`src/rtl/seven_seg_scan_ctrl.sv`:
```
// rtl/seven_seg_scan_ctrl.sv - time-multiplexed seven-segment scan controller
//
// Shares one external hex-to-seven-segment decoder across NUM_DIGITS digits.
// Each slot is CLK_DIV cycles long and starts with BLANK_CYCLES of dark anodes
// to avoid ghosting. Value updates are double-buffered and only become visible
// at a frame boundary.
//
// Ports:
//   i_clk, i_rst   clock, asynchronous active-high reset
//   i_value        4*NUM_DIGITS hex value, digit 0 in the low nibble
//   i_load         strobe capturing i_value/i_dp/i_blank into the pending register
//   i_dp           decimal point per digit, 1 = lit
//   i_blank        force-blank per digit, 1 = dark
//   i_lz_en        leading-zero suppression enable, sampled at slot start
//   o_nibble       nibble presented to the external decoder
//   i_seg          active-high segment pattern returned by the decoder
//   o_seg, o_dp    registered segment / decimal-point drive
//   o_anode        registered anode drive, one active digit at a time
module seven_seg_scan_ctrl #(
    parameter int NUM_DIGITS       = 4,
    parameter int CLK_DIV          = 1000,
    parameter int BLANK_CYCLES     = 1,
    parameter int ANODE_ACTIVE_LOW = 1,
    parameter int SEG_ACTIVE_LOW   = 0
) (
    input  logic                    i_clk,
    input  logic                    i_rst,
    input  logic [4*NUM_DIGITS-1:0] i_value,
    input  logic                    i_load,
    input  logic [NUM_DIGITS-1:0]   i_dp,
    input  logic [NUM_DIGITS-1:0]   i_blank,
    input  logic                    i_lz_en,
    output logic [3:0]              o_nibble,
    input  logic [6:0]              i_seg,
    output logic [6:0]              o_seg,
    output logic                    o_dp,
    output logic [NUM_DIGITS-1:0]   o_anode
);

    localparam int CW = $clog2(CLK_DIV);
    localparam int IW = (NUM_DIGITS > 1) ? $clog2(NUM_DIGITS) : 1;

    localparam logic [CW-1:0] CNT_LAST       = CW'(CLK_DIV - 1);
    localparam logic [CW-1:0] CNT_BLANK_LAST = CW'(BLANK_CYCLES - 1);
    localparam logic [IW-1:0] IDX_LAST       = IW'(NUM_DIGITS - 1);

    // Inactive output levels; also used as XOR masks to apply polarity.
    localparam logic [6:0]            SEG_OFF = (SEG_ACTIVE_LOW != 0) ? 7'h7F : 7'h00;
    localparam logic                  DP_OFF  = (SEG_ACTIVE_LOW != 0);
    localparam logic [NUM_DIGITS-1:0] AN_OFF  = (ANODE_ACTIVE_LOW != 0) ? {NUM_DIGITS{1'b1}}
                                                                         : {NUM_DIGITS{1'b0}};

    typedef enum logic {S_BLANK, S_DRIVE} state_t;

    state_t                  state, state_nxt;
    logic [CW-1:0]           cnt;
    logic [IW-1:0]           idx;
    logic                    lz_q;
    logic [4*NUM_DIGITS-1:0] pend_value, disp_value;
    logic [NUM_DIGITS-1:0]   pend_dp, disp_dp;
    logic [NUM_DIGITS-1:0]   pend_blank, disp_blank;

    logic                    slot_end, frame_end;
    logic [NUM_DIGITS-1:0]   supp;
    logic                    zero_run, dp_run;
    logic [3:0]              cur_nib;
    logic                    cur_dp, cur_dark;
    logic [NUM_DIGITS-1:0]   an_onehot;
    logic [6:0]              seg_d;
    logic                    dp_d;
    logic [NUM_DIGITS-1:0]   an_d;

    assign slot_end  = (cnt == CNT_LAST);
    assign frame_end = slot_end && (idx == IDX_LAST);

    // Slot counter, digit index, double-buffered display data.
    always_ff @(posedge i_clk or posedge i_rst) begin
        if (i_rst) begin
            cnt        <= '0;
            idx        <= '0;
            lz_q       <= 1'b0;
            pend_value <= '0;
            pend_dp    <= '0;
            pend_blank <= '0;
            disp_value <= '0;
            disp_dp    <= '0;
            disp_blank <= '0;
        end else begin
            if (slot_end) begin
                cnt <= '0;
                idx <= (idx == IDX_LAST) ? '0 : idx + 1'b1;
            end else begin
                cnt <= cnt + 1'b1;
            end
            // Count 0 always lies inside the blanking guard, so the sampled
            // enable is in place before any drive decision of this slot.
            if (cnt == '0) begin
                lz_q <= i_lz_en;
            end
            if (i_load) begin
                pend_value <= i_value;
                pend_dp    <= i_dp;
                pend_blank <= i_blank;
            end
            // A load coinciding with the frame boundary bypasses pending so it
            // is not delayed by a whole frame.
            if (frame_end) begin
                disp_value <= i_load ? i_value : pend_value;
                disp_dp    <= i_load ? i_dp    : pend_dp;
                disp_blank <= i_load ? i_blank : pend_blank;
            end
        end
    end

    // Leading-zero suppression: walk from the most significant digit down;
    // a digit is suppressed while every nibble from it upward is zero and no
    // decimal point has been seen yet. Digit 0 always shows.
    always_comb begin
        zero_run = 1'b1;
        dp_run   = 1'b0;
        supp     = '0;
        for (int k = NUM_DIGITS - 1; k >= 0; k--) begin
            zero_run = zero_run && (disp_value[4*k +: 4] == 4'h0);
            dp_run   = dp_run || disp_dp[k];
            supp[k]  = lz_q && (k != 0) && zero_run && !dp_run;
        end
    end

    // Current-digit selection.
    always_comb begin
        cur_nib   = 4'h0;
        cur_dp    = 1'b0;
        cur_dark  = 1'b0;
        an_onehot = '0;
        for (int k = 0; k < NUM_DIGITS; k++) begin
            if (idx == IW'(k)) begin
                cur_nib      = disp_value[4*k +: 4];
                cur_dp       = disp_dp[k];
                cur_dark     = disp_blank[k] || supp[k];
                an_onehot[k] = 1'b1;
            end
        end
    end

    assign o_nibble = cur_nib;

    // FSM state register.
    always_ff @(posedge i_clk or posedge i_rst) begin
        if (i_rst) begin
            state <= S_BLANK;
        end else begin
            state <= state_nxt;
        end
    end

    // FSM next-state logic.
    always_comb begin
        state_nxt = state;
        case (state)
            S_BLANK: if (cnt == CNT_BLANK_LAST) state_nxt = S_DRIVE;
            S_DRIVE: if (slot_end)              state_nxt = S_BLANK;
            default:                            state_nxt = S_BLANK;
        endcase
    end

    // FSM output logic: next value of the drive registers.
    always_comb begin
        seg_d = SEG_OFF;
        dp_d  = DP_OFF;
        an_d  = AN_OFF;
        if (state == S_DRIVE && !cur_dark) begin
            seg_d = i_seg ^ SEG_OFF;
            dp_d  = cur_dp ^ DP_OFF;
            an_d  = an_onehot ^ AN_OFF;
        end
    end

    // Drive registers; lag the FSM by one cycle.
    always_ff @(posedge i_clk or posedge i_rst) begin
        if (i_rst) begin
            o_seg   <= SEG_OFF;
            o_dp    <= DP_OFF;
            o_anode <= AN_OFF;
        end else begin
            o_seg   <= seg_d;
            o_dp    <= dp_d;
            o_anode <= an_d;
        end
    end

endmodule

```
`config.mk`:
```
export PLATFORM = ihp-sg13g2
export DESIGN_NAME = seven_seg_scan_ctrl
export DESIGN_NICKNAME = d
export VERILOG_FILES = /design/src/rtl/seven_seg_scan_ctrl.sv
export SDC_FILE = /design/constraint.sdc
export NUM_CORES = 1
export LEC_CHECK = 0
export ABC_AREA = 1
export ABC_CLOCK_PERIOD_IN_PS = 1800
export BUFFER_PORTS_ARGS = -buffer_cell sg13g2_buf_4
export CORE_ASPECT_RATIO = 0.5
export CORE_UTILIZATION = 52
export CTS_BUF_LIST = sg13g2_buf_2
export DETAILED_ROUTE_END_ITERATION = 6
export GPL_ROUTABILITY_DRIVEN = 0
export PLACE_DENSITY = 0.79
export SKIP_LAST_GASP = 1
export SLEW_MARGIN = 40
export SYNTH_ARGS = -nofsm -noshare
export SYNTH_HDL_FRONTEND = slang
export SYNTH_SLANG_ARGS = --single-unit
```
`constraint.sdc`:
```
create_clock -name i_clk -period 1.8 [get_ports i_clk]
set_input_delay 0.27 -clock i_clk [delete_from_list [all_inputs] [get_ports i_clk]]
set_output_delay 0.27 -clock i_clk [all_outputs]
set_load 0.03 [all_outputs]
```
`ihp-sg13g2_excerpts/config.mk`:
```
# From ihp-sg13g2/config.mk (excerpt)
# A value set with ?= is a default, which the design's own settings replace.
export DONT_USE_CELLS += \
sg13g2_lgcp_1 \
sg13g2_sighold \
sg13g2_slgcp_1 \
sg13g2_dfrbp_2
export CORE_MARGIN ?= 17.5
export PLACE_DENSITY ?= 0.65
export MIN_ROUTING_LAYER    ?= Metal2
export MAX_ROUTING_LAYER    ?= Metal5
```
`ihp-sg13g2_excerpts/tech.lef`:
```
# From ihp-sg13g2/lef/sg13g2_tech.lef (excerpt)
LAYER Metal1
  TYPE ROUTING ;
  DIRECTION HORIZONTAL ;
  PITCH 0.42 ;
  WIDTH 0.16 ;
END Metal1
LAYER Metal2
  TYPE ROUTING ;
  DIRECTION VERTICAL ;
  PITCH 0.48 ;
  WIDTH 0.20 ;
END Metal2
LAYER Metal3
  TYPE ROUTING ;
  DIRECTION HORIZONTAL ;
  PITCH 0.42 ;
  WIDTH 0.20 ;
END Metal3
LAYER Metal4
  TYPE ROUTING ;
  DIRECTION VERTICAL ;
  PITCH 0.48 ;
  WIDTH 0.20 ;
END Metal4
LAYER Metal5
  TYPE ROUTING ;
  DIRECTION HORIZONTAL ;
  PITCH 0.42 ;
  WIDTH 0.20 ;
END Metal5
# From ihp-sg13g2/lef/sg13g2_stdcell.lef (excerpt)
SITE CoreSite
  CLASS CORE ;
  SIZE 0.48 BY 3.78 ;
END CoreSite
```
`ihp-sg13g2_excerpts/setRC.tcl`:
```
# From ihp-sg13g2/setRC.tcl (excerpt)
# kohm/um and pF/um, for estimates until the routed wires are extracted.
set_layer_rc -layer Metal2 -resistance 2.53519E-03 -capacitance 1.69121E-04
set_layer_rc -layer Metal3 -resistance 1.54329E-03 -capacitance 1.82832E-04
set_layer_rc -layer Metal4 -resistance 6.31424E-04 -capacitance 1.66454E-04
set_layer_rc -layer Metal5 -resistance 6.84051E-04 -capacitance 8.57431E-05
set_wire_rc -signal -resistance 2.07259E-03 -capacitance 1.73072E-04
set_wire_rc -clock -resistance 2.48603E-03 -capacitance 1.44812E-04
```
`ihp-sg13g2_excerpts/cells.lib`:
```
/* Parts of the Liberty data used for synthesis and timing (excerpt, values as in the source).
   Cells: for some kinds of gate, the type with the most instances after synthesis of run 1. Some
   cells of the worst setup path after layout of run 1 are included. Some of that path's arcs have
   their delay table, with only the index points near the path's slews and loads. Where several
   tables fit an arc's edges, the slowest sets its delay; tables that set no delay on this path are
   left out. Everything else is left out. */
/* ihp-sg13g2/lib/sg13g2_stdcell_typ_1p20V_25C.lib */
library (sg13g2_stdcell_typ_1p20V_25C) {
  delay_model : table_lookup;
  capacitive_load_unit (1,pf);
  leakage_power_unit : "1pW";
  time_unit : "1ns";
  voltage_unit : "1V";
  nom_temperature : 25;
  nom_voltage : 1.2;
  operating_conditions (sg13g2_stdcell_typ_1p20V_25C) {
    process : 1;
    temperature : 25;
    voltage : 1.2;
  }
  lu_table_template (TIMING_DELAY_7x7ds1) {
    variable_1 : input_net_transition;
    variable_2 : total_output_net_capacitance;
  }
  cell (sg13g2_a21oi_1) {
    area : 9.072;
    cell_leakage_power : 114.477;
    pin (Y) {
      direction : "output";
      function : "!((A1*A2)+B1)";
    }
    pin (A1) {
      direction : "input";
      capacitance : 0.00301392;
      rise_capacitance : 0.00298592;
      fall_capacitance : 0.00304192;
    }
    pin (A2) {
      direction : "input";
      capacitance : 0.00304949;
      rise_capacitance : 0.00309582;
      fall_capacitance : 0.00300316;
    }
    pin (B1) {
      direction : "input";
      capacitance : 0.00287829;
      rise_capacitance : 0.0029488;
      fall_capacitance : 0.00280779;
    }
  }
  cell (sg13g2_a22oi_1) {
    area : 10.8486;
    pin (Y) {
      direction : "output";
      function : "!((A1*A2)+(B1*B2))";
      timing () {
        related_pin : "A1";
        timing_sense : negative_unate;
        timing_type : combinational;
        when : "(A2 * B1)";
        cell_fall (TIMING_DELAY_7x7ds1) {
          index_1 ("0.0966, 0.174, 0.3294");
          index_2 ("0.001, 0.0234");
          values ( \
            "0.0760862, 0.181709", \
            "0.0964667, 0.219119", \
            "0.125164, 0.278817" \
          );
        }
      }
    }
    pin (A1) {
      direction : "input";
      capacitance : 0.00310361;
      rise_capacitance : 0.00308057;
      fall_capacitance : 0.00312665;
    }
    pin (A2) {
      direction : "input";
      capacitance : 0.00309569;
      rise_capacitance : 0.00314706;
      fall_capacitance : 0.00304433;
    }
    pin (B1) {
      direction : "input";
      capacitance : 0.00303787;
      rise_capacitance : 0.00317505;
      fall_capacitance : 0.0029007;
    }
    pin (B2) {
      direction : "input";
      capacitance : 0.00301539;
      rise_capacitance : 0.00307879;
      fall_capacitance : 0.002952;
    }
  }
  cell (sg13g2_buf_4) {
    area : 14.5152;
    pin (X) {
      direction : "output";
      function : "A";
      timing () {
        related_pin : "A";
        timing_sense : positive_unate;
        timing_type : combinational;
        cell_rise (TIMING_DELAY_7x7ds1) {
          index_1 ("0.0186, 0.0966");
          index_2 ("0.001, 0.0936");
          values ( \
            "0.0708627, 0.146472", \
            "0.112562, 0.189354" \
          );
        }
      }
    }
    pin (A) {
      direction : "input";
      capacitance : 0.00370215;
      rise_capacitance : 0.0038592;
      fall_capacitance : 0.00354511;
    }
  }
  cell (sg13g2_dfrbpq_1) {
    area : 48.9888;
    cell_leakage_power : 510.516;
    pin (Q) {
      direction : "output";
      function : "IQ";
      timing () {
        related_pin : "CLK";
        timing_sense : non_unate;
        timing_type : rising_edge;
        cell_rise (TIMING_DELAY_7x7ds1) {
          index_1 ("0.0186, 0.0966");
          index_2 ("0.001, 0.0234");
          values ( \
            "0.156312, 0.221556", \
            "0.193883, 0.259702" \
          );
        }
      }
    }
    pin (CLK) {
      direction : "input";
      capacitance : 0.00276968;
      rise_capacitance : 0.00296935;
      fall_capacitance : 0.00253673;
    }
    pin (D) {
      direction : "input";
      capacitance : 0.00141962;
      rise_capacitance : 0.00140953;
      fall_capacitance : 0.00142972;
    }
    pin (RESET_B) {
      direction : "input";
      capacitance : 0.00508666;
      rise_capacitance : 0.00509659;
      fall_capacitance : 0.00507838;
    }
    ff (IQ,IQN) {
      clear : "RESET_B'";
      clocked_on : "CLK";
      next_state : "D";
    }
  }
  cell (sg13g2_inv_1) {
    area : 5.4432;
    cell_leakage_power : 63.0032;
    pin (Y) {
      direction : "output";
      function : "!(A)";
      timing () {
        related_pin : "A";
        timing_sense : negative_unate;
        timing_type : combinational;
        cell_fall (TIMING_DELAY_7x7ds1) {
          index_1 ("0.0186, 0.0966, 0.174");
          index_2 ("0.001, 0.0234");
          values ( \
            "0.0198838, 0.0721482", \
            "0.0396842, 0.11785", \
            "0.0504068, 0.151895" \
          );
        }
      }
    }
    pin (A) {
      direction : "input";
      capacitance : 0.00286745;
      rise_capacitance : 0.0029192;
      fall_capacitance : 0.00281571;
    }
  }
  cell (sg13g2_nand2_1) {
    area : 7.2576;
    cell_leakage_power : 81.2456;
    pin (Y) {
      direction : "output";
      function : "!(A*B)";
    }
    pin (A) {
      direction : "input";
      capacitance : 0.00288593;
      rise_capacitance : 0.00292764;
      fall_capacitance : 0.00284422;
    }
    pin (B) {
      direction : "input";
      capacitance : 0.00297812;
      rise_capacitance : 0.00309603;
      fall_capacitance : 0.0028602;
    }
  }
  cell (sg13g2_nor2_1) {
    area : 7.2576;
    pin (Y) {
      direction : "output";
      function : "!(A+B)";
      timing () {
        related_pin : "B";
        timing_sense : negative_unate;
        timing_type : combinational;
        cell_rise (TIMING_DELAY_7x7ds1) {
          index_1 ("0.0186, 0.0966, 0.174");
          index_2 ("0.001, 0.0234, 0.039");
          values ( \
            "0.0354437, 0.167884, 0.257977", \
            "0.0583183, 0.203188, 0.293381", \
            "0.0706742, 0.236449, 0.327929" \
          );
        }
      }
    }
    pin (A) {
      direction : "input";
      capacitance : 0.00304068;
      rise_capacitance : 0.00301218;
      fall_capacitance : 0.00306918;
    }
    pin (B) {
      direction : "input";
      capacitance : 0.00291906;
      rise_capacitance : 0.00299277;
      fall_capacitance : 0.00284534;
    }
  }
  cell (sg13g2_o21ai_1) {
    area : 9.072;
    cell_leakage_power : 126.64;
    pin (Y) {
      direction : "output";
      function : "!((A1+A2)*B1)";
    }
    pin (A1) {
      direction : "input";
      capacitance : 0.00337155;
      rise_capacitance : 0.00346418;
      fall_capacitance : 0.00327892;
    }
    pin (A2) {
      direction : "input";
      capacitance : 0.0033406;
      rise_capacitance : 0.00352754;
      fall_capacitance : 0.00315366;
    }
    pin (B1) {
      direction : "input";
      capacitance : 0.00320963;
      rise_capacitance : 0.00329962;
      fall_capacitance : 0.00311964;
    }
  }
}
```
# Use of the excerpt's cells after synthesis of run 1
# synth_cell_usage
cell_type	count	area_um2
dfrbpq_1	74	3625.2
nand2_1	73	529.8
inv_1	68	370.1
a21oi_1	27	244.9
o21ai_1	26	235.9
nor2_1	19	137.9
a22oi_1	6	65.1
buf_4	1	14.5
types not in the excerpt (14)	56	578.8
total	350	5802.2

# Slew, load and delay along the final worst setup path of run 1
# Loads are pin plus wire capacitance. Wire resistance can move a delay away from a plain table lookup.
# layout_launch
path_type	register to output
launch_clk_at_ns	0.3168
# layout_arcs
cell_type	arc	edges	input_wire_delay_ns	in_slew_ns	load_cap_pF	arc_delay_ns
dfrbpq_1	CLK -> Q	rise -> rise	0.0000	0.0633	0.0203	0.2342
inv_1	A -> Y	rise -> fall	0.0003	0.0899	0.0065	0.0567
nor2_1	B -> Y	fall -> rise	0.0000	0.0383	0.0365	0.2520
a22oi_1	A1 -> Y	rise -> fall	0.0006	0.3093	0.0039	0.1406
nand3_1	A -> Y	fall -> rise	0.0000	0.0970	0.0072	0.0725
buf_4	A -> X	rise -> rise	0.0001	0.0575	0.0326	0.1175
# layout_capture
t_arrival_ns	1.1916
required_ns	1.5300
slack_ns	0.3384

==> results of run 1 <==
sequential cells by signal, indices dropped and copies added, names as in the netlist:
register and cells:
pend_dp 4, disp_dp 4, o_anode 4, o_seg 7, lz_q 1, disp_blank 4, o_dp 1, pend_blank 4
pend_value 16, state 1, idx 2, disp_value 16, cnt 10
metrics by stage:
| stage | util | total power [mW] | std cells | hold WS, ns | instance area [sq um] |
|---|---|---|---|---|---|
| 2_1_floorplan | - | 2.268 | 350 | 0.2457 | 5802 |
| 3_3_place_gp | 0.6185 | 2.325 | 417 | 0.2566 | 6610 |
| 3_5_place_dp | 0.6185 | 2.332 | 417 | 0.2683 | 6610 |
| 4_1_cts | 0.6360 | 2.853 | 440 | 0.08781 | 6797 |
| 5_1_grt | 0.6360 | 2.929 | 440 | 0.05296 | 6797 |
| 6_report | 0.6360 | 2.839 | 440 | 0.1024 | 6797 |
synthesized netlist by cell type (5+ instances only):
cell type,n,area [sq um]
a21oi_1,27,244.9
nand2_2,5,54.43
nor2_1,19,137.9
nand2_1,73,529.8
nand3_1,8,72.58
dfrbpq_1,74,3625
a22oi_1,6,65.09
inv_1,68,370.1
nor3_1,5,45.36
o21ai_1,26,235.9
nor2b_1,12,108.9
buf_1,7,50.80
worst max path at each step:
stage	end	cells after the start	startpoint
floorplan	cnt[0]	1	i_rst
global placement	disp_value[1]	10	cnt[1]
detailed placement	disp_value[2]	11	cnt[1]
CTS	o_nibble[1]	5	idx[0]
global route	o_nibble[1]	5	idx[0]
finish	o_nibble[3]	5	idx[0]
layer usage:
layer | vias up | routed length [microns] | global-route usage
Metal5 | - | 0 | 0
Metal3 | 44 | 3921 | 0.1020
Metal4 | 0 | 162 | 0
Metal1 | 1311 | - | -
Metal2 | 1047 | 5161 | 0.1648
power breakdown:
| group | switching [mW] | internal (mW) |
|---|---|---|
| combinational | 0.0672 | 0.0587 |
| sequential | 0.00800 | 2.16 |
| clock | 0.349 | 0.193 |
kinds of logic (layout without fill, tap and decap cells):
kind of cell / after synthesis / after routing / share of synthesized area
simple gates: 133 / 133 / 0.1864
compound gates: 59 / 59 / 0.09409
buf+inv: 81 / 171 / 0.08725
xor+xnor: 3 / 3 / 0.007505
flops: 74 / 74 / 0.6248
layout make-up:
type / instances / share of cell area
Multi-Input combinational cell: 195 / 0.2459
Timing Repair Buffer: 78 / 0.1367
Clock buffer: 17 / 0.02269
Clock inverter: 6 / 0.004805
Sequential cell: 74 / 0.5334
Inverter: 70 / 0.05659
cell usage in the layout (no fill, tap or decap):
cell,count
nand2_1,73
inv_2,2
buf_4,50
dfrbpq_1,74
xnor2_1,3
a21oi_1,27
nor2b_1,12
a22oi_1,6
inv_1,74
buf_2,17
nor4_1,2
nor2_1,19
and2_1,2
nor3_2,3
nand3_1,8
nor3_1,5
nand2b_1,2
buf_1,28
o21ai_1,26
nand2_2,5
and3_1,2
==> flow_summary.toml, run 1 <==
[clock_tree]
clock_latency_ns = 0.32
h-tree-depth = 4
ctsHoldBuffers = 0
post-cts-setup-buffers = 0
tritoncts = "done"
clockBufferDepth = 2
cts_resized = 0
cts_root_buf = "buf_2"
cts_sinks = 74
clk_pin_slew_worst_paths_ns = 0.06
cts-buffers-inserted = 17

[detailed_routing]
ant_nets = 0
first_pass_iters = 4
drt_iter0_markers = 128
drc = 0
wl_mm = 9.245
detail_route.wl_per_cell_microns = 21.01
via_per_inst = 5.459
num_vias = 2402

[critical_path]
crit_arrival_ns = 1.19
cp_top_family = "simple AND/OR/NAND/NOR gates"
critPathMaxStageDelay_ns = 0.25
path_cells = "inv_1 > nor2_1 > a22oi_1 > nand3_1 > buf_4"
slowest_stage = "nor2_1"
critPathKind = "reg2out"
cp_data_required_time_ns = 1.53
reg2reg_to = "disp_value[2]"
path_max_fanout = 8
r2r_cells = 11
cp-end-kind = "output port"
reg2reg_slack_ns = 0.49
r2r_start = "cnt[1]"
crit_buf_inv = 2
cp-start-kind = "register"

[logic_synthesis]
netlist_area_sq_mm = 0.005802
ys_seq_area_frac = 0.6248
ys_warn_count = 1
synthFlopType = "dfrbpq_1"
syn_nets = 385
ys_ff_latch = 74
synth_cells = 350
ys_types = 22
syn_avg_cell_area_sq_um = 16.58

[worst_hold_path]
worstHoldPathCells = 2
hold_class = "in2reg"
min_from = "i_seg[5]"
hold_path_end = "o_seg[5]"

[final_layout]
fin_nets = 471
multi_input_comb_area_sq_mm = 0.001671
diodes = 0
drive_gt1_frac = 0.1750
syn2layout_area_growth_pct = 17.14
fillers = 539
area.sequential_sq_mm = 0.003625

[grt]
grt_pass1_vias = 2509
grt_pass1_wl_mm = 15.16
antenna_found_initial = 0
globalRouteOverflowTotal = 0
grt_usage = 0.06502
grt_start_max_net_pins = 17

[power_and_ir_drop]
p_leak_nw = 285.1
vdd_drop_max_v = 0.003469
pwr_density_cell_mw_per_mm2 = 417.7

[die]
start_util = 0.5430
row_count = 19
die_x_microns = 184.4
dieArea_sq_mm = 0.02023
design.core.area_sq_mm = 0.01069
taps = 0
pin_count = 51
die_h_microns = 109.7

[timing]
setup_slack_ns = 0.3384
drv_slew = 0
rsz0062_at_grt = "no"
clock_skew_ns = 0.01002
max_slew_margin = 0.8767
finalCriticalPeriod_ns = 1.462
worst_pin_slew_ns = 0.3093
drv_fanout = 1
timing.final.crit_share = 0.8120
setup_viol = 0
tns_ns = 0
fmax_ghz = 0.6842
hold_viol_final = 0

[run]
cap_violations = 0

[placement]
portBuffers = 50
post-place-ws_ns = 0.5250
hpwl_mm = 7.396

[status]
status = "finished, violations left"
violations = "fanout limit"
No activity file was read; power rests on OpenSTA's default activity.
==> run 2: changes to the inputs <==
- ABC_AREA: 1 -> 0
- ABC_CLOCK_PERIOD_IN_PS: 1800 -> 1400
- CORE_UTILIZATION: 52 -> 57
- PLACE_DENSITY: 0.79 -> 0.83
- clock period: 1.8 -> 1.4 ns (I/O delays scaled with it)
==> run 2 against run 1 <==
Against the previous run:
- the run still ends with fanout limit unresolved
- non-clock buffer count is 1 lower
- wire length is 2.4% lower
- clock skew is 0.0014 ns lower
- power is 33% higher
- via count is 19% lower
- register-to-register slack worse by 0.39 ns
- global-route usage is 0.44 points higher
- worst hold slack worse by 0.056 ns
- setup slack worse by 0.23 ns
- combinational power is 53% higher
- sequential power is 33% higher
==> flow_summary.toml, run 2 <==
[critical_path]
r2r_start = "cnt[0]"
cp_data_required_time_ns = 1.60
cp-end-kind = "register"
reg2reg_slack_ns = 0.10
cp-start-kind = "register"
crit_end = "disp_value[11]"
crit_path_start = "cnt[0]"
crit_arrival_ns = 1.50
critPathKind = "reg2reg"
reg2reg_to = "disp_value[11]"
r2r_cells = 5
path_max_fanout = 7

[grt]
grt_pass1_wl_mm = 14.49
antenna_found_initial = 0
globalRouteOverflowTotal = 0
grt_usage = 0.06942
grt_pass1_vias = 2262
grt_start_max_net_pins = 17

[clock_tree]
clock_latency_ns = 0.31
cts-buffers-inserted = 17
cts_root_buf = "buf_2"
ctsHoldBuffers = 0
post-cts-setup-buffers = 0
h-tree-depth = 4
clockBufferDepth = 2
cts_sinks = 74
clk_pin_slew_worst_paths_ns = 0.07
tritoncts = "done"

[timing]
rsz0062_at_grt = "no"
setup_slack_ns = 0.1044
hold_ws_ns = 0.04640
finalCriticalPeriod_ns = 1.296
max_slew_margin = 0.8949
tns_ns = 0
drv_fanout = 1
setup_viol = 0
drv_slew = 0
hold_viol_final = 0
clock_skew_ns = 0.008638
timing.final.crit_share = 0.9254
worst_pin_slew_ns = 0.2635
fmax_ghz = 0.7719

[die]
die_h_microns = 106.0
row_count = 18
design.core.area_sq_mm = 0.009634
pin_count = 51
start_util = 0.5957
taps = 0
die_x_microns = 176.9
dieArea_sq_mm = 0.01874

[power_and_ir_drop]
pwr-share-clk = 0.184
p_comb_frac = 0.051
switching_power_uw = 547.7
p_leak_nw = 230.4
pwr_density_cell_mw_per_mm2 = 562.2
p_sw_frac = 0.1447
power_mw = 3.785
p_seq_frac = 0.765
p_int_mw = 3.238
vdd_drop_max_v = 0.005339

[detailed_routing]
ant_nets = 0
via_per_inst = 6.190
wl_mm = 9.019
num_vias = 1950
drc = 0
drt_iter0_markers = 98
first_pass_iters = 4
detail_route.wl_per_cell_microns = 28.63

[status]
status = "finished, violations left"
violations = "fanout limit"

[worst_hold_path]
hold_class = "in2reg"

[logic_synthesis]
syn_nets = 261
yosysTopAreaCell = "dfrbpq_1"
synth_cells = 226
synth_common_cells = "74 x dfrbpq_1, 46 x mux2_1, 16 x inv_1"
ys_types = 26
syn_avg_cell_area_sq_um = 25.39
ys_ff_latch = 74
synth_area_leaders = "dfrbpq_1 63%, mux2_1 15%, mux4_1 3.3%"
ys_seq_area_frac = 0.6317
synth.most_common_cell = "dfrbpq_1"
ys_warn_count = 1
netlist_area_sq_mm = 0.005739
synth.top_cell.area_share = 0.6317
synthFlopType = "dfrbpq_1"

[final_layout]
area.sequential_sq_mm = 0.003629
syn2layout_area_growth_pct = 17.33
diodes = 0
drive_gt1_frac = 0.2730
final_common_cell = "dfrbpq_1"
multi_input_comb_area_sq_mm = 0.001854
fillers = 410
post-route-util = 0.6989
fin_nets = 346
final_cell_mix = "72 x dfrbpq_1, 51 x buf_4, 46 x mux2_1, 24 x buf_2, 21 x inv_1"
top_regs = "disp_value (16), pend_value (16), cnt (10)"

[placement]
portBuffers = 50
post-place-ws_ns = 0.1102
hpwl_mm = 6.973

[run]
cap_violations = 0
-- run 2: worst min-delay path by stage --
stage	from	to	slack, ns	cells past startpoint
floorplan	disp_blank[1]	o_anode[1]	0.25	1
global placement	disp_blank[3]	o_anode[3]	0.27	1
detailed placement	disp_blank[3]	o_anode[3]	0.29	1
CTS	i_seg[2]	o_seg[2]	0.03	3
global route	i_seg[1]	o_seg[1]	0.0006	3
finish	i_seg[2]	o_seg[2]	0.05	3
-- run 2: cells by family after synthesis --
kind of cell,Yosys count,share of synthesized area
DFF,74,0.6317
and+or+nand+nor,56,0.09801
muxes,55,0.1925
buffers and inverters,27,0.04521
xor gates and xnor gates,10,0.02529
AOI/OAI and AO/OA,4,0.007272
-- run 2: stage by stage --
stage | std cells | cell area (sq um)
2_1_floorplan | 226 | 5741
3_3_place_gp | 291 | 6532
3_5_place_dp | 292 | 6539
4_1_cts | 315 | 6730
5_1_grt | 315 | 6733
6_report | 315 | 6733
-- run 2: power by group through the flow --
stage	Sequential, mW	Clock, mW	Combinational [mW]
5_1_grt	2.89	0.796	0.210
2_1_floorplan	2.95	0	0.0865
3_3_place_gp	2.94	0	0.189
6_report	2.89	0.698	0.193
4_1_cts	2.89	0.717	0.196
3_5_place_dp	2.94	0	0.194
-- run 2: routing by layer --
| layer | wire length (microns) | GRT usage | vias to the layer above |
|---|---|---|---|
| Metal4 | 78 | 0 | 2 |
| Metal2 | 4886 | 0.1724 | 890 |
| Metal1 | - | - | 1030 |
| Metal5 | 4 | 0 | - |
| Metal3 | 4050 | 0.1129 | 28 |
-- run 2: area by class of cell --
class | instances | area share
multi-input combinational | 125 | 0.2754
timing repair buffer | 77 | 0.1447
inverter | 16 | 0.01320
sequential | 74 | 0.5389
clock buffer | 17 | 0.02290
clock inverter | 6 | 0.004850
-- run 2: critical path, stage by stage (launching register included) --
cell and delay, ns:
dfrbpq_1 0.25, nand3_1 0.13, nor4_2 0.17, and3_1 0.29, buf_4 0.18, mux2_1 0.17
-- run 2: timing repair --
item                                    CTS  global route
resized for setup                         2             2
endpoints found under the hold margin     0             0
endpoints found under the setup margin    4             4
==> run 3: changes to the inputs <==
- REMOVE_ABC_BUFFERS: unset -> 1
- TNS_END_PERCENT: unset -> 20
==> run 3 against run 2 <==
Against the previous run:
- the flow still finishes with violations (fanout limit)
- combinational power is 6% higher
- clock skew hardly changed
- clock-buffer cell count stayed put
- sequential share of layout area is 0.61 points lower
- power is 0.31% higher
- global-route usage hardly changed
- final cell count is 2.2% higher
- die area stayed put
- critical path depth is 2 lower
- largest cell class unchanged
- highest routed layer unchanged
==> flow_summary.toml, run 3 (same netlist as run 2, synthesis figures left out) <==
[final_layout]
diodes = 0
top_regs = "disp_value (16), pend_value (16), cnt (10)"
post-route-util = 0.7062
final_cell_mix = "74 x dfrbpq_1, 50 x buf_4, 46 x mux2_1, 26 x buf_2, 22 x inv_1"
final_common_cell = "dfrbpq_1"
fin_nets = 353
syn2layout_area_growth_pct = 18.56
drive_gt1_frac = 0.2578

[critical_path]
cp_data_required_time_ns = 1.19
critPathMaxStageDelay_ns = 0.28
crit_path_start = "idx[0]"
path_max_fanout = 7
reg2reg_slack_ns = 0.12
path_cells = "buf_2 > mux4_1 > buf_4"
cp-start-kind = "register"
critPathKind = "reg2out"
crit_end = "o_nibble[3]"
crit_buf_inv = 2
r2r_cells = 5
crit_arrival_ns = 1.12
slowest_stage = "dfrbpq_1"
cp_top_family = "flip-flops"
cp_num_cells = 3
cp-end-kind = "output port"
reg2reg_to = "disp_value[7]"
r2r_start = "cnt[0]"

[detailed_routing]
wl_mm = 9.091
via_per_inst = 6.267
num_vias = 2018
drc = 0
first_pass_iters = 4
detail_route.wl_per_cell_microns = 28.23
drt_iter0_markers = 137
ant_nets = 0

[power_and_ir_drop]
power_mw = 3.797
p_leak_nw = 225.2
pwr_density_cell_mw_per_mm2 = 558.1
vdd_drop_max_v = 0.002473

[timing]
clock_skew_ns = 0.008936
max_slew_margin = 0.9092
worst_pin_slew_ns = 0.2276
finalCriticalPeriod_ns = 1.326
rsz0062_at_grt = "yes"
tns_ns = 0
fmax_ghz = 0.7543
drv_fanout = 1
drv_slew = 0
hold_viol_final = 0
setup_slack_ns = 0.07428
hold_ws_ns = 0.05288
timing.final.crit_share = 0.9469
setup_viol = 0

[status]
status = "finished, violations left"
violations = "fanout limit"

[clock_tree]
post-cts-setup-buffers = 0
clockBufferDepth = 2
clk_pin_slew_worst_paths_ns = 0.06
cts_sinks = 74
tritoncts = "done"
cts_root_buf = "buf_2"
cts-buffers-inserted = 17
clock_latency_ns = 0.32
h-tree-depth = 4

[run]
cap_violations = 0

[grt]
globalRouteOverflowTotal = 0
grt_pass1_vias = 2147
grt_start_max_net_pins = 17
antenna_found_initial = 0
grt_pass1_wl_mm = 14.27
grt_usage = 0.06969

[die]
die_h_microns = 106.0
start_util = 0.5957
taps = 0
row_count = 18
design.core.area_sq_mm = 0.009634
die_x_microns = 176.9
pin_count = 51
dieArea_sq_mm = 0.01874

[placement]
post-place-ws_ns = 0.1605
hpwl_mm = 6.916
portBuffers = 50

[worst_hold_path]
hold_class = "in2reg"
run 3: changes by cell type in the layout (fill, tap and decap cells not counted), sizes merged:
cell / change
buf: +2
dlygate4sd3: +5
run 3: what timing repair did:
item                                    in CTS  in global routing
resized for setup                            0                  2
endpoints found under the setup margin       0                  4
hold buffers                                 0                  5
hold endpoints to repair                     0                  5
run 3: worst min path at each step:
stage	startpoint	endpoint	slack (ns)	depth (start not counted)
4_1_cts	i_seg[4]	o_seg[4]	0.01	3
5_1_grt	i_seg[0]	o_seg[0]	0.004	3
3_5_place_dp	disp_blank[1]	o_anode[1]	0.28	1
2_1_floorplan	disp_blank[1]	o_anode[1]	0.25	1
3_3_place_gp	disp_blank[1]	o_anode[1]	0.28	1
6_report	i_seg[5]	o_seg[5]	0.05	3
run 3: report_power, final:
group	switching, mW	internal [mW]
clock	0.450	0.249
sequential	0.0141	2.88
combinational	0.0864	0.117
run 3: area by class of cell:
type                            count  area, sq um
Clock buffer                       17        154.2
Clock inverter                      6        32.66
Fill cell                         403         2830
Timing Repair Buffer               84         1051
Sequential cell                    74         3625
Multi-Input combinational cell    125         1854
Inverter                           16        87.09
run 3: per-stage QoR:
step                      instances  instance area, sq um
after floorplan                 215                  5567
after detailed placement        294                  6532
final                           322                  6804
after global routing            322                  6804
after CTS                       317                  6719
after global placement          294                  6532
run 3: worst register-to-register path, delay by kind of cell (launching register included):
kind,cells,stage delay [ns]
DFF,1,0.25
buffers and inverters,1,0.21
and+or+nand+nor,3,0.50
muxes,1,0.21
run 3: per-layer routing:
metal	vias up	track usage	wire length, microns
Metal5	-	0	11
Metal2	933	0.1810	5025
Metal1	1044	-	-
Metal3	39	0.1068	3888
Metal4	2	0.001007	167
